==> src/rtl/mux_nto1_stream_if.sv <==
// Bundle of the mux's select, input-stream and output-stream signals.
// Define MUX_CHID_EN to carry the granted channel index alongside the output word.
interface mux_nto1_stream_if #(
  parameter int unsigned N      = 4,
  parameter int unsigned DATA_W = 8
);
  localparam int unsigned SEL_W = $clog2(N);

  logic                  mode;
  logic [SEL_W-1:0]      sel;
  logic [N*DATA_W-1:0]   in_data;
  logic [N-1:0]          in_valid;
  logic [N-1:0]          in_ready;
  logic [DATA_W-1:0]     out_data;
  logic                  out_valid;
  logic                  out_ready;
`ifdef MUX_CHID_EN
  logic [SEL_W-1:0]      out_chid;
`endif

`ifdef MUX_CHID_EN
  modport master (
    input  mode, sel, in_data, in_valid, out_ready,
    output in_ready, out_data, out_valid, out_chid
  );
  modport slave (
    output mode, sel, in_data, in_valid, out_ready,
    input  in_ready, out_data, out_valid, out_chid
  );
`else
  modport master (
    input  mode, sel, in_data, in_valid, out_ready,
    output in_ready, out_data, out_valid
  );
  modport slave (
    output mode, sel, in_data, in_valid, out_ready,
    input  in_ready, out_data, out_valid
  );
`endif
endinterface

==> src/rtl/mux_nto1_stream.sv <==
// Registered N:1 stream mux with fixed-select and round-robin modes.
// Define MUX_CHID_EN to add the out_chid register (granted channel index).
module mux_nto1_stream #(
  parameter int unsigned N      = 4,
  parameter int unsigned DATA_W = 8
) (
  input  logic                  clk,
  input  logic                  rst,
  mux_nto1_stream_if.master     bus
);
  localparam int unsigned SEL_W = $clog2(N);

  logic [SEL_W-1:0]  ptr_q, ptr_d;
  logic [SEL_W-1:0]  grant;
  logic              grant_valid;
  logic              can_load;
  logic              xfer;
  logic [DATA_W-1:0] out_data_q, out_data_d;
  logic              out_valid_q, out_valid_d;
`ifdef MUX_CHID_EN
  logic [SEL_W-1:0]  out_chid_q, out_chid_d;
`endif

  assign can_load = !out_valid_q || bus.out_ready;

  // Round-robin scans farthest-to-nearest from ptr so the nearest valid channel wins.
  always_comb begin
    logic [SEL_W-1:0] idx;
    grant       = '0;
    grant_valid = 1'b0;
    idx         = '0;
    if (!bus.mode) begin
      if (32'(bus.sel) < N && bus.in_valid[bus.sel]) begin
        grant       = bus.sel;
        grant_valid = 1'b1;
      end
    end else begin
      for (int unsigned k = N; k >= 1; k--) begin
        idx = SEL_W'((32'(ptr_q) + k) % N);
        if (bus.in_valid[idx]) begin
          grant       = idx;
          grant_valid = 1'b1;
        end
      end
    end
  end

  assign xfer = !rst && can_load && grant_valid;

  always_comb begin
    bus.in_ready = '0;
    if (xfer) bus.in_ready[grant] = 1'b1;
  end

  always_comb begin
    ptr_d       = ptr_q;
    out_data_d  = out_data_q;
    out_valid_d = out_valid_q;
`ifdef MUX_CHID_EN
    out_chid_d  = out_chid_q;
`endif
    if (xfer) begin
      out_valid_d = 1'b1;
      out_data_d  = bus.in_data[32'(grant)*DATA_W +: DATA_W];
`ifdef MUX_CHID_EN
      out_chid_d  = grant;
`endif
      if (bus.mode) ptr_d = grant;
    end else if (bus.out_ready) begin
      out_valid_d = 1'b0;
    end
  end

  always_ff @(posedge clk) begin
    if (rst) begin
      ptr_q       <= SEL_W'(N - 1);
      out_data_q  <= '0;
      out_valid_q <= 1'b0;
`ifdef MUX_CHID_EN
      out_chid_q  <= '0;
`endif
    end else begin
      ptr_q       <= ptr_d;
      out_data_q  <= out_data_d;
      out_valid_q <= out_valid_d;
`ifdef MUX_CHID_EN
      out_chid_q  <= out_chid_d;
`endif
    end
  end

  assign bus.out_data  = out_data_q;
  assign bus.out_valid = out_valid_q;
`ifdef MUX_CHID_EN
  assign bus.out_chid  = out_chid_q;
`endif
endmodule
==> src/flat_wrapper.sv <==
// flat-port wrapper written by rule: the top's interface ports become plain ports
module mux_nto1_stream_flat 
#(
  parameter int unsigned N      = 4,
  parameter int unsigned DATA_W = 8
)
  (clk, rst, bus_mode, bus_sel, bus_in_data, bus_in_valid, bus_out_ready, bus_in_ready, bus_out_data, bus_out_valid);
  mux_nto1_stream_if #(.N(N), .DATA_W(DATA_W)) bus_i ();
  input  logic clk;
  input  logic rst;
  input wire logic [$bits(bus_i.mode)-1:0] bus_mode;
  input wire logic [$bits(bus_i.sel)-1:0] bus_sel;
  input wire logic [$bits(bus_i.in_data)-1:0] bus_in_data;
  input wire logic [$bits(bus_i.in_valid)-1:0] bus_in_valid;
  input wire logic [$bits(bus_i.out_ready)-1:0] bus_out_ready;
  output wire logic [$bits(bus_i.in_ready)-1:0] bus_in_ready;
  output wire logic [$bits(bus_i.out_data)-1:0] bus_out_data;
  output wire logic [$bits(bus_i.out_valid)-1:0] bus_out_valid;
  assign bus_i.mode = bus_mode;
  assign bus_i.sel = bus_sel;
  assign bus_i.in_data = bus_in_data;
  assign bus_i.in_valid = bus_in_valid;
  assign bus_i.out_ready = bus_out_ready;
  assign bus_in_ready = bus_i.in_ready;
  assign bus_out_data = bus_i.out_data;
  assign bus_out_valid = bus_i.out_valid;
  mux_nto1_stream #(.N(N), .DATA_W(DATA_W)) u_core (.clk(clk), .rst(rst), .bus(bus_i));
endmodule
==> config.mk <==
export PLATFORM = ihp-sg13g2
export DESIGN_NAME = mux_nto1_stream_flat
export DESIGN_NICKNAME = d
export VERILOG_FILES = /design/src/rtl/mux_nto1_stream_if.sv /design/src/rtl/mux_nto1_stream.sv /design/src/flat_wrapper.sv
export SDC_FILE = /design/constraint.sdc
export NUM_CORES = 1
export LEC_CHECK = 0
export ABC_AREA = 1
export BUFFER_PORTS_ARGS = -buffer_cell sg13g2_buf_2
export CAP_MARGIN = 20
export CELL_PAD_IN_SITES_DETAIL_PLACEMENT = 0
export CELL_PAD_IN_SITES_GLOBAL_PLACEMENT = 1
export CORE_ASPECT_RATIO = 1.1
export CORE_MARGIN = 17
export CORE_UTILIZATION = 30
export CTS_BUF_LIST = sg13g2_buf_8 sg13g2_buf_16
export CTS_CLUSTER_SIZE = 7
export DETAILED_ROUTE_END_ITERATION = 7
export PLACE_DENSITY_LB_ADDON = 0.1
export SLEW_MARGIN = 20
export SYNTH_ARGS = -nofsm -noshare
export SYNTH_HDL_FRONTEND = slang
export SYNTH_SLANG_ARGS = --single-unit
==> constraint.sdc <==
create_clock -name clk -period 4.8 [get_ports clk]
set_clock_uncertainty 0.1 [all_clocks]
set_input_delay 1.2 -clock clk [delete_from_list [all_inputs] [get_ports clk]]
set_output_delay 1.2 -clock clk [all_outputs]
set_load 0.05 [all_outputs]
[Word level (Yosys, flattened, before mapping)]
Cells that the tools add are included.
Cells by class
  $add $sub $neg: 4
  magnitude comparators: 7
  reductions and logical operators: 8
  shifts and indexed selects: 1
  muxes and demuxes: 27
Operators by type and width (number)
  32-bit by 6-bit variable part select with 8-bit output: 1
  2-bit by 3-bit less-than comparator with 1-bit output (second input constant): 6
  1-bit two-way mux: 14
  2-bit two-way mux: 6
  1-bit binary-select mux with 2-bit select: 5
  2-bit by 1-bit adder with 2-bit output (second input constant): 2
  2-bit adder (second input constant): 2
  4-bit two-way mux: 1
  1-bit logical AND: 3
  1-bit demux with 2-bit select: 1
  2-bit by 1-bit >= comparator with 1-bit output (second input constant): 1
  1-bit zero test: 2
  2-bit AND reduction: 1
  2-bit nonzero test: 1
  1-bit logical OR: 1
Word-level totals
  logic and storage cells: 50
  input bits: 42
  flip-flop bits (word level): 11
  output and inout bits: 13

[Logic depth before layout (Yosys ltp)]
Gate-level depths: netlist (run 1).
  depth in word-level cells: 13
  depth in mapped cells: 17
  depth with buffers taken out: 14

[Worst setup path before layout (run 1)]
No wires, ideal clock.
  path type: input port to output port
  start: input bus_in_valid[1]
  end: output bus_in_ready[0]
  path buffers: 2
  data arrival time: 2.356 ns
  data required time: 3.500 ns
  path slack: 1.144 ns
  stages on the path: 13
  cell sequence: inv_1 > nor2_2 > nor2_2 > nor2_2 > nor2_2 > nand2_2 > nand2_1 > nand2_1 > nand3_1 > buf_4 > nand2_2 > buf_8 > nor3_1
Between the ends
  word-level cells in the longest chain between the ends: 12
  elaborated cells on any way between the ends: 29
  those cells by class: order compare (2); mux (25); reduce/logical (2)
RTL lines
  start: declaration: RTL line flat_wrapper.sv:14  | input wire logic [$bits(bus_i.in_valid)-1:0] bus_in_valid;
  1-bit binary-select mux with 2-bit select: RTL line mux_nto1_stream.sv:40  | if (bus.in_valid[idx]) begin
  1-bit two-way mux (implied by the code): RTL line mux_nto1_stream.sv:40
  2-bit two-way mux (4 in series): RTL line mux_nto1_stream.sv:40
  2-bit two-way mux: RTL line mux_nto1_stream.sv:32  | if (!bus.mode) begin
  2-bit by 3-bit less-than comparator with 1-bit output (implied by the code) / 2-bit by 1-bit >= comparator with 1-bit output (equally long branches): RTL line mux_nto1_stream.sv:52  | if (xfer) bus.in_ready[grant] = 1'b1;
  1-bit logical AND (implied by the code): RTL line mux_nto1_stream.sv:52
  1-bit two-way mux (implied by the code): RTL line mux_nto1_stream.sv:52
  1-bit demux with 2-bit select: RTL line mux_nto1_stream.sv:52
  4-bit two-way mux (*): RTL line mux_nto1_stream.sv:52
  end: declaration: RTL line flat_wrapper.sv:16  | output wire logic [$bits(bus_i.in_ready)-1:0] bus_in_ready;
Mark *: on every way between the ends. The rest lies on a longest branch, timed or not. The select of a mux whose other input is x is not followed.

[Worst setup path after layout (run 1)]
  start: input bus_in_valid[1]
  end: output bus_in_ready[2]
Same word-level chain as after synthesis.

==> results.py, run 1 <==
metrics = {
    "place": {
        "routabilityCongestion": 0.528,
        "dp.cells": 237,
        "place.detailed.hpwl_um": 4630,
        "port_buffers": 54,
    },
    "cts": {
        "htreeDepth": 1,
        "clk_pin_slew_ns": 0.03,
        "cts_sinks": 11,
        "cts-root-buf": "buf_8",
        "clock_latency_ns": 0.12,
        "cts-resized-gates": 0,
        "cts_hold_buf": 0,
        "cts_tree": "built",
        "postCtsSetupRepairBufs": 0,
        "numCtsBuffers": 3,
        "cts_buffer_depth": 2,
    },
    "timing": {
        "worstMarginPinSlew_ns": 0.212,
        "drv_fanout": 0,
        "slew_violations": 0,
        "hold_ws_ns": 0.234,
        "finalCritPeriodShare_pct": 76.7,
        "fin_setup_tns_ns": 0,
        "setup_viol": 0,
        "period_needed_ns": 3.68,
        "maxSlewHeadroom_pct": 91.6,
        "rsz0062_at_grt": "no",
        "max_freq_mhz": 272,
        "hold_violations": 0,
    },
    "critical_path": {
        "cp_slowest_stage_delay_ns": 0.18,
        "critPathSlowestCell": "buf_1",
        "cp-end-kind": "output port",
        "cp.required_ns": 3.50,
        "worstPathCellList": "buf_2 -> inv_1 -> nor2_2 -> nor2_2 -> nor2_2 -> nor2_2 -> nand2_2 -> nand2_1 -> nand2_1 -> nand3_1 -> nand2_2 -> buf_1 -> nor3_1 -> buf_2",
        "crit_fanout": 8,
        "crit_path_frequent_cell": "nor2_2",
        "cp-startpoint": "bus_in_valid[1]",
        "reg2reg_from": "u_core.ptr_q[0]$_SDFFE_PP1P_",
        "worstSetupPathType": "primary input to output port",
        "cp-start-kind": "primary input",
        "worstPathArrival_ns": 2.38,
    },
    "final_layout": {
        "final_cells": 241,
        "finish.utilization_pct": 40.3,
        "drive_above_1_share_pct": 35.7,
        "syn2layout_area_growth_pct": 26.1,
        "n_antenna_cell": 0,
        "fill_cells": 469,
        "nNetsFinal": 284,
    },
    "global_route": {
        "antenna_found_initial": 0,
        "grt_overflow_total": 0,
        "grt_pass1_vias": 1286,
        "grt_pass1_wl_um": 8320,
        "grt_max_degree": 9,
        "track_usage_pct": 5.54,
    },
    "logic_synthesis": {
        "synth_compound_area_share_pct": 7.62,
        "syn_area_per_cell_sq_um": 12.5,
        "synthCells": 170,
        "ys_ff_latch": 11,
        "yosys_most_used_dff": "dfrbpq_1",
        "yosys.area_share.simple_pct": 50.0,
        "synth.distinct_cells": 28,
        "yosys.area.top_type": "dfrbpq_1",
        "synth_comb_area_leader": "simple AND/OR/NAND/NOR gates",
        "yosys.area_share.xor_xnor_pct": 1.37,
        "synthTopCellsByArea": "dfrbpq_1, nand2_1, nand4_1",
        "syn_area_sq_mm": 0.00212,
        "synthTopCellsByCount": "nand2_1, nand3_1, inv_1, nand4_1",
        "yosysMostFrequentCell": "nand2_1",
        "yosysSeqAreaShare_pct": 25.5,
        "yosysWarnings": 1,
        "synthMuxAreaShare_pct": 0.857,
        "yosysTopAreaCellShare_pct": 25.5,
    },
    "power_and_ir_drop": {
        "finalPower_w": 0.000317,
        "p_leak_nw": 252,
        "p_per_area_mw_per_mm2": 119,
        "irDropWorstVdd_v": 0.00119,
    },
    "floorplanning": {
        "die_y_um": 122,
        "die_w_um": 114,
        "design.portCount": 55,
        "die_area_sq_mm": 0.0139,
        "initial_utilization_pct": 32.0,
        "rows": 22,
        "placeableCoreArea_sq_mm": 0.00663,
        "taps": 0,
    },
    "routing": {
        "first_pass_iters": 4,
        "metal2Wirelength_um": 3320,
        "postRouteAntennaNets": 0,
        "drtIter0Drc": 61,
        "post-route-drc-count": 0,
        "wl_metal4_um": 60,
        "route.metal3.wl_um": 2040,
        "via_per_inst": 5.16,
        "routed_wl_um": 5410,
        "vias": 1243,
        "avgRoutedWirePerCell_um": 22.5,
    },
    "job": {
        "drv_cap": 0,
    },
    "status": {
        "status": "finished clean",
    },
    "hold_path": {
        "min_from": "u_core.bus.out_valid$_SDFFE_PP0P_",
        "hold_path.class": "flop to flop",
    },
}
cells in the final DEF, fill, tap and decap left out:
master,n
nand2_1,25
nand2b_1,3
nor2_1,4
a21oi_2,1
nor2_2,5
o21ai_1,3
nor2b_1,9
or2_1,1
nand4_1,16
nand2_2,12
and3_1,2
xnor2_1,1
inv_4,2
nor3_1,3
dfrbpq_1,11
a22oi_1,1
buf_1,15
a21oi_1,12
buf_8,3
mux2_1,1
nand3_1,19
buf_2,54
tiehi,11
nor3_2,9
xor2_1,1
inv_1,17
power breakdown:
| part | internal [W] | switching, W |
|---|---|---|
| combinational | 0.0000407 | 0.0000702 |
| clock | 0.0000467 | 0.0000236 |
| sequential | 0.000133 | 0.00000318 |
path summary, 6_finish.rpt:
path                                          to  slack [ns]  cells past startpoint
max                              bus_in_ready[2]        1.12                     14
min            u_core.bus.out_valid$_SDFFE_PP0P_        0.23                      2
max reg2reg  u_core.bus.out_data[7]$_SDFFE_PP0P_        2.89                     13
min reg2reg    u_core.bus.out_valid$_SDFFE_PP0P_        0.23                      2
routing by layer:
| metal | track usage (%) | vias to the layer above | share of wire [%] |
|---|---|---|---|
| Metal4 | 0 | 0 | 1.1 |
| Metal5 | 0 | - | 0 |
| Metal3 | 7.71 | 12 | 38 |
| Metal2 | 15.4 | 526 | 61 |
| Metal1 | - | 705 | - |
final cells by class:
cell class	count	area [sq um]	share of cell area [%]
inverter	18	109	4.08
clock buffer	3	70.8	2.65
timing repair buffer	69	599	22.4
tie	11	79.8	2.99
sequential	11	539	20.2
multi-input combinational	128	1270	47.5
clock inverter	1	5.44	0.204
sequential cells by signal, summed over array words and instances, names as in the netlist:
| name | flops |
|---|---|
| u_core.bus.out_valid | 1 |
| u_core.bus.out_data | 8 |
| u_core.ptr_q | 2 |
metrics by stage:
| stage | instance area, sq um | setup WS (ns) |
|---|---|---|
| after floorplan | 2190 | 1.14 |
| after global placement | 2590 | 1.13 |
| after detailed placement | 2590 | 1.11 |
| after CTS | 2670 | 1.11 |
| after global routing | 2670 | 0.901 |
| final | 2670 | 1.12 |
cells by family (layout without fill, tap and decap cells):
family                 after synthesis  in the layout
XOR/XNOR                             2              2
AO/OA/AOI/OAI                       17             17
buffers and inverters               30             91
multiplexers                         1              1
flip-flops                          11             11
other                                1             11
AND/OR/NAND/NOR                    108            108
worst max-delay path: cells and delay by family:
kind | cells | cell delay (ns)
simple gates | 10 | 0.72
buf+inv | 4 | 0.47
Note: power is estimated with default switching activity, not from simulation.
==> run 2: changes to the inputs <==
--- a/config.mk
+++ b/config.mk
@@ -5,7 +5,7 @@
 export SDC_FILE = /design/constraint.sdc
 export NUM_CORES = 1
 export LEC_CHECK = 0
-export ABC_AREA = 1
+export ABC_AREA = 0
 export BUFFER_PORTS_ARGS = -buffer_cell sg13g2_buf_2
 export CAP_MARGIN = 20
 export CELL_PAD_IN_SITES_DETAIL_PLACEMENT = 0
==> constraint.sdc (replaced) <==
create_clock -name clk -period 3.3 [get_ports clk]
set_clock_uncertainty 0.1 [all_clocks]
set_input_delay 0.825 -clock clk [delete_from_list [all_inputs] [get_ports clk]]
set_output_delay 0.825 -clock clk [all_outputs]
set_load 0.05 [all_outputs]
==> run 2 against run 1 <==
Against the previous run: design area down 17%; sequential share of layout area is 4.0 points higher; synthesized cell count decreased by 48%; flip-flop and latch count unchanged; critical path depth is 7 lower; cell count fell by 36%; critical path type unchanged; wire length fell by 20%; clock power up 49%; highest routed layer unchanged.
==> results.py, run 2 <==
metrics = {
    "logic_synthesis": {
        "yosys_most_used_dff": "dfrbpq_1",
        "syn_area_sq_mm": 0.00167,
        "synthCells": 88,
        "synthTopCellsByCount": "dfrbpq_1, mux2_1, nor2b_1, mux4_1, nand2b_1",
        "syn_area_per_cell_sq_um": 18.9,
        "synth_compound_area_share_pct": 7.51,
        "yosys.area.top_type": "dfrbpq_1",
        "yosys.area_share.xor_xnor_pct": 0,
        "yosys.area_share.simple_pct": 19.7,
        "synth.distinct_cells": 26,
        "synthTopCellsByArea": "dfrbpq_1, mux4_1, mux2_1",
        "synthMuxAreaShare_pct": 32.7,
        "yosysSeqAreaShare_pct": 32.4,
        "yosysTopAreaCellShare_pct": 32.4,
        "synth_comb_area_leader": "multiplexers",
        "ys_ff_latch": 11,
        "yosysWarnings": 1,
    },
    "floorplanning": {
        "initial_utilization_pct": 31.2,
        "die_area_sq_mm": 0.0118,
        "taps": 0,
        "design.portCount": 55,
        "die_w_um": 105,
        "rows": 20,
        "die_y_um": 112,
        "placeableCoreArea_sq_mm": 0.00533,
    },
    "timing": {
        "rsz0062_at_grt": "no",
        "drv_fanout": 0,
        "slew_violations": 0,
        "fin_setup_tns_ns": 0,
        "worstMarginPinSlew_ns": 0.396,
        "maxSlewHeadroom_pct": 84.2,
        "period_needed_ns": 2.79,
        "finalCritPeriodShare_pct": 84.4,
        "setup_viol": 0,
        "hold_violations": 0,
        "max_freq_mhz": 359,
    },
    "cts": {
        "cts_hold_buf": 0,
        "htreeDepth": 1,
        "cts_sinks": 11,
        "cts-root-buf": "buf_8",
        "cts_tree": "built",
        "numCtsBuffers": 3,
        "clock_latency_ns": 0.13,
        "cts_buffer_depth": 2,
        "cts-resized-gates": 0,
        "clk_pin_slew_ns": 0.03,
        "postCtsSetupRepairBufs": 0,
    },
    "final_layout": {
        "n_antenna_cell": 0,
        "final_area_sq_mm": 0.00223,
        "nNetsFinal": 198,
        "final_common_cell": "buf_2",
        "largest_register_ffs": 8,
        "drive_above_1_share_pct": 38.7,
        "syn2layout_area_growth_pct": 33.8,
        "layout_common_cells": "buf_2, nor2b_1, mux2_1, dfrbpq_1, tiehi",
    },
    "routing": {
        "postRouteAntennaNets": 0,
        "routed_wl_um": 4340,
        "first_pass_iters": 4,
        "drtIter0Drc": 52,
        "via_per_inst": 5.33,
        "avgRoutedWirePerCell_um": 28.0,
        "vias": 826,
        "post-route-drc-count": 0,
    },
    "job": {
        "drv_cap": 0,
    },
    "power_and_ir_drop": {
        "irDropWorstVdd_v": 0.00123,
        "p_leak_nw": 208,
        "p_per_area_mw_per_mm2": 196,
    },
    "global_route": {
        "grt_pass1_vias": 937,
        "track_usage_pct": 5.15,
        "grt_max_degree": 9,
        "grt_pass1_wl_um": 6480,
        "antenna_found_initial": 0,
        "grt_overflow_total": 0,
    },
    "critical_path": {
        "crit_path_frequent_cell": "buf_2",
        "worstPathCellList": "buf_2 -> mux2_1 -> a22oi_1 -> a221oi_1 -> nand2_1 -> nor2_1 -> buf_2",
        "worstSetupPathType": "primary input to output port",
        "worstPathArrival_ns": 1.86,
        "crit_fanout": 5,
        "cp-end-kind": "output port",
        "r2r_setup_slack_ns": 1.67,
        "critPathSlowestCell": "a221oi_1",
        "cp.required_ns": 2.37,
        "cp-start-kind": "primary input",
        "cp_slowest_stage_delay_ns": 0.36,
    },
    "place": {
        "place.detailed.hpwl_um": 3630,
        "routabilityCongestion": 0.565,
        "port_buffers": 54,
        "dpl_cell_area_sq_mm": 0.00215,
    },
    "hold_path": {
        "hold_path.class": "flop to flop",
    },
    "status": {
        "status": "finished clean",
    },
}
[run 2: metal layers]
| layer | GRT usage [%] | wire, um |
|---|---|---|
| Metal5 | 0 | 0 |
| Metal4 | 0 | 42 |
| Metal2 | 13.6 | 2500 |
| Metal3 | 7.73 | 1800 |
[run 2: layout make-up]
cell class                 count  area (sq um)
sequential                    11           539
fill                         329          3110
tie                           11          79.8
multi-input combinational     68           998
clock inverter                 1          5.44
clock buffer                   3          70.8
inverter                       3          16.3
timing repair buffer          58           519
[run 2: power by group]
part	switching (W)	internal [W]
registers	0.00000511	0.000197
clock network	0.0000367	0.0000679
logic	0.0000642	0.0000654
total	0.000106	0.000331
[run 2: path summary, 6_finish.rpt]
check	start	end	cells past startpoint
setup / recovery	bus_sel[0]	bus_in_ready[3]	7
hold / removal	u_core.bus.out_valid$_SDFFE_PP0P_	u_core.bus.out_valid$_SDFFE_PP0P_	2
setup reg to reg	u_core.ptr_q[0]$_SDFFE_PP1P_	u_core.bus.out_data[4]$_SDFFE_PP0P_	7
hold reg to reg	u_core.bus.out_valid$_SDFFE_PP0P_	u_core.bus.out_valid$_SDFFE_PP0P_	2
[run 2: cell families (layout without fill, tap and decap cells)]
| kind of cell | after synthesis | count (layout) |
|---|---|---|
| other | 1 | 11 |
| DFF | 11 | 11 |
| buffers and inverters | 8 | 65 |
| AOI/OAI and AO/OA | 11 | 11 |
| and+or+nand+nor | 36 | 36 |
| muxes | 21 | 21 |
[run 2: per-stage QoR]
step                      setup WS (ns)  hold WS, ns  power, W  util (%)  cells
after global routing              0.423        0.267  0.000459      41.8    155
final                             0.514        0.236  0.000437      41.8    155
after floorplan                   0.570        0.281  0.000301         -     98
after global placement            0.574        0.237  0.000333      40.3    151
after detailed placement          0.501        0.227  0.000335      40.3    151
after CTS                         0.498        0.237  0.000444      41.8    155
[run 2: critical path, delay by kind of cell]
kind | cells | cell delay (ns)
buffers and inverters | 2 | 0.24
muxes | 1 | 0.15
and+or+nand+nor | 2 | 0.21
AOI/OAI and AO/OA | 2 | 0.43
==> run 3: changes to the inputs <==
==> constraint.sdc (replaced) <==
create_clock -name clk -period 2.7 [get_ports clk]
set_clock_uncertainty 0.1 [all_clocks]
set_input_delay 0.675 -clock clk [delete_from_list [all_inputs] [get_ports clk]]
set_output_delay 0.675 -clock clk [all_outputs]
set_load 0.05 [all_outputs]
==> run 3 against run 2 <==
Against the previous run: first-iteration DRC count increased by 29%; die area unchanged; total power increased by 22%; setup slack got worse by 0.25 ns; sequential share of layout area decreased by 0.16 points; combinational power increased by 22%; register-to-register slack got worse by 0.51 ns; cell count increased by 1.3%; design area increased by 0.65%; critical path type unchanged; critical endpoint unchanged; largest cell class unchanged; largest power group unchanged.
==> results.py, run 3 (synthesis results as in run 2) <==
metrics = {
    "routing": {
        "via_per_inst": 5.40,
        "routed_wl_um": 4180,
        "postRouteAntennaNets": 0,
        "drtIter0Drc": 67,
        "wl_metal4_um": 45,
        "first_pass_iters": 4,
        "avgRoutedWirePerCell_um": 26.6,
        "vias": 848,
        "route.metal3.wl_um": 1820,
        "metal2Wirelength_um": 2310,
        "post-route-drc-count": 0,
    },
    "critical_path": {
        "crit_fanout": 7,
        "worstSetupPathType": "primary input to output port",
        "cp.required_ns": 1.92,
        "cp-start-kind": "primary input",
        "worstPathArrival_ns": 1.66,
        "cp-end-kind": "output port",
    },
    "timing": {
        "maxSlewHeadroom_pct": 88.5,
        "rsz0062_at_grt": "no",
        "drv_fanout": 0,
        "finalCritPeriodShare_pct": 90.4,
        "setup_viol": 0,
        "worstMarginPinSlew_ns": 0.289,
        "fin_setup_tns_ns": 0,
        "hold_ws_ns": 0.256,
        "max_freq_mhz": 410,
        "hold_violations": 0,
        "slew_violations": 0,
        "period_needed_ns": 2.44,
    },
    "global_route": {
        "track_usage_pct": 4.98,
        "grt_pass1_wl_um": 6330,
        "antenna_found_initial": 0,
        "grt_pass1_vias": 899,
        "grt_max_degree": 9,
        "grt_overflow_total": 0,
    },
    "cts": {
        "cts_hold_buf": 0,
        "postCtsSetupRepairBufs": 0,
        "cts-resized-gates": 0,
        "cts_sinks": 11,
        "numCtsBuffers": 3,
        "clock_latency_ns": 0.13,
        "htreeDepth": 1,
        "clk_pin_slew_ns": 0.03,
        "cts_tree": "built",
        "cts-root-buf": "buf_8",
        "cts_buffer_depth": 2,
    },
    "floorplanning": {
        "die_area_sq_mm": 0.0118,
        "rows": 20,
        "placeableCoreArea_sq_mm": 0.00533,
        "initial_utilization_pct": 31.2,
        "design.portCount": 55,
        "taps": 0,
        "die_w_um": 105,
        "die_y_um": 112,
    },
    "final_layout": {
        "layout_common_cells": "buf_2, nor2b_1, mux2_1, dfrbpq_1, tiehi",
        "largest_register_ffs": 8,
        "nNetsFinal": 200,
        "multi_input_area_sq_um": 998,
        "regArea_sq_um": 539,
        "final_common_cell": "buf_2",
        "finish.utilization_pct": 42.0,
        "syn2layout_area_growth_pct": 34.6,
        "drive_above_1_share_pct": 38.2,
        "n_antenna_cell": 0,
        "fill_cells": 352,
    },
    "power_and_ir_drop": {
        "pwr-share-clk_pct": 24.0,
        "intPower_w": 0.000405,
        "net-switching-power_w": 0.000129,
        "p_per_area_mw_per_mm2": 238,
        "irDropWorstVdd_v": 0.00223,
        "p_leak_nw": 203,
        "comb_power_share_pct": 29.7,
        "pwr-share-seq_pct": 46.3,
        "switching_share_pct": 24.1,
    },
    "hold_path": {
        "hold_path.class": "flop to flop",
    },
    "job": {
        "drv_cap": 0,
    },
    "place": {
        "routabilityCongestion": 0.562,
        "place.detailed.hpwl_um": 3600,
        "port_buffers": 54,
    },
    "status": {
        "status": "finished clean",
    },
}
-- run 3: cell count changes in the layout (fill, tap and decap cells not counted), sizes merged --
cell,before,now
buf,61,63
-- run 3: critical path: stages --
cell and delay (ns):
buf_2 0.09, or4_1 0.22, and2_1 0.10, a22oi_1 0.21
buf_1 0.17, nor2_1 0.06, buf_2 0.14
-- run 3: per-layer routing --
layer | global-route usage [%] | vias up | part of all wire (%)
Metal1 | - | 465 | -
Metal2 | 12.4 | 373 | 55
Metal3 | 8.07 | 10 | 44
Metal4 | 0 | 0 | 1.1
Metal5 | 0 | - | 0
-- run 3: final timing paths --
path / end / from / slack, ns / cells after the start
setup reg to reg: u_core.bus.out_data[1]$_SDFFE_PP0P_ / u_core.ptr_q[0]$_SDFFE_PP1P_ / 1.16 / 7
setup / recovery: bus_in_ready[3] / bus_in_valid[3] / 0.26 / 7
hold / removal: u_core.bus.out_valid$_SDFFE_PP0P_ / u_core.bus.out_valid$_SDFFE_PP0P_ / 0.26 / 2
hold reg to reg: u_core.bus.out_valid$_SDFFE_PP0P_ / u_core.bus.out_valid$_SDFFE_PP0P_ / 0.26 / 2
-- run 3: area by class of cell --
cell class / instances / share of cell area [%]
clock inverters: 1 / 0.243
flip-flops and latches: 11 / 24.0
tie cells: 11 / 3.56
multi-input cells: 68 / 44.5
inverters: 3 / 0.728
repair buffers: 60 / 23.8
clock buffers: 3 / 3.16
-- run 3: power groups by stage --
stage	combinational, W	clock (W)	sequential, W
after global placement	0.000159	0	0.000249
after CTS	0.000161	0.000132	0.000247
after global routing	0.000171	0.000140	0.000248
after floorplan	0.0000921	0	0.000276
after detailed placement	0.000160	0	0.000249
final	0.000159	0.000128	0.000247
-- run 3: stage by stage --
stage	cell area, sq um	worst slack (ns)	cells	total power (W)
after global placement	2170	0.312	153	0.000408
final	2240	0.260	157	0.000533
after global routing	2240	0.141	157	0.000559
after floorplan	1740	0.270	98	0.000368
after CTS	2240	0.254	157	0.000540
after detailed placement	2170	0.258	153	0.000409
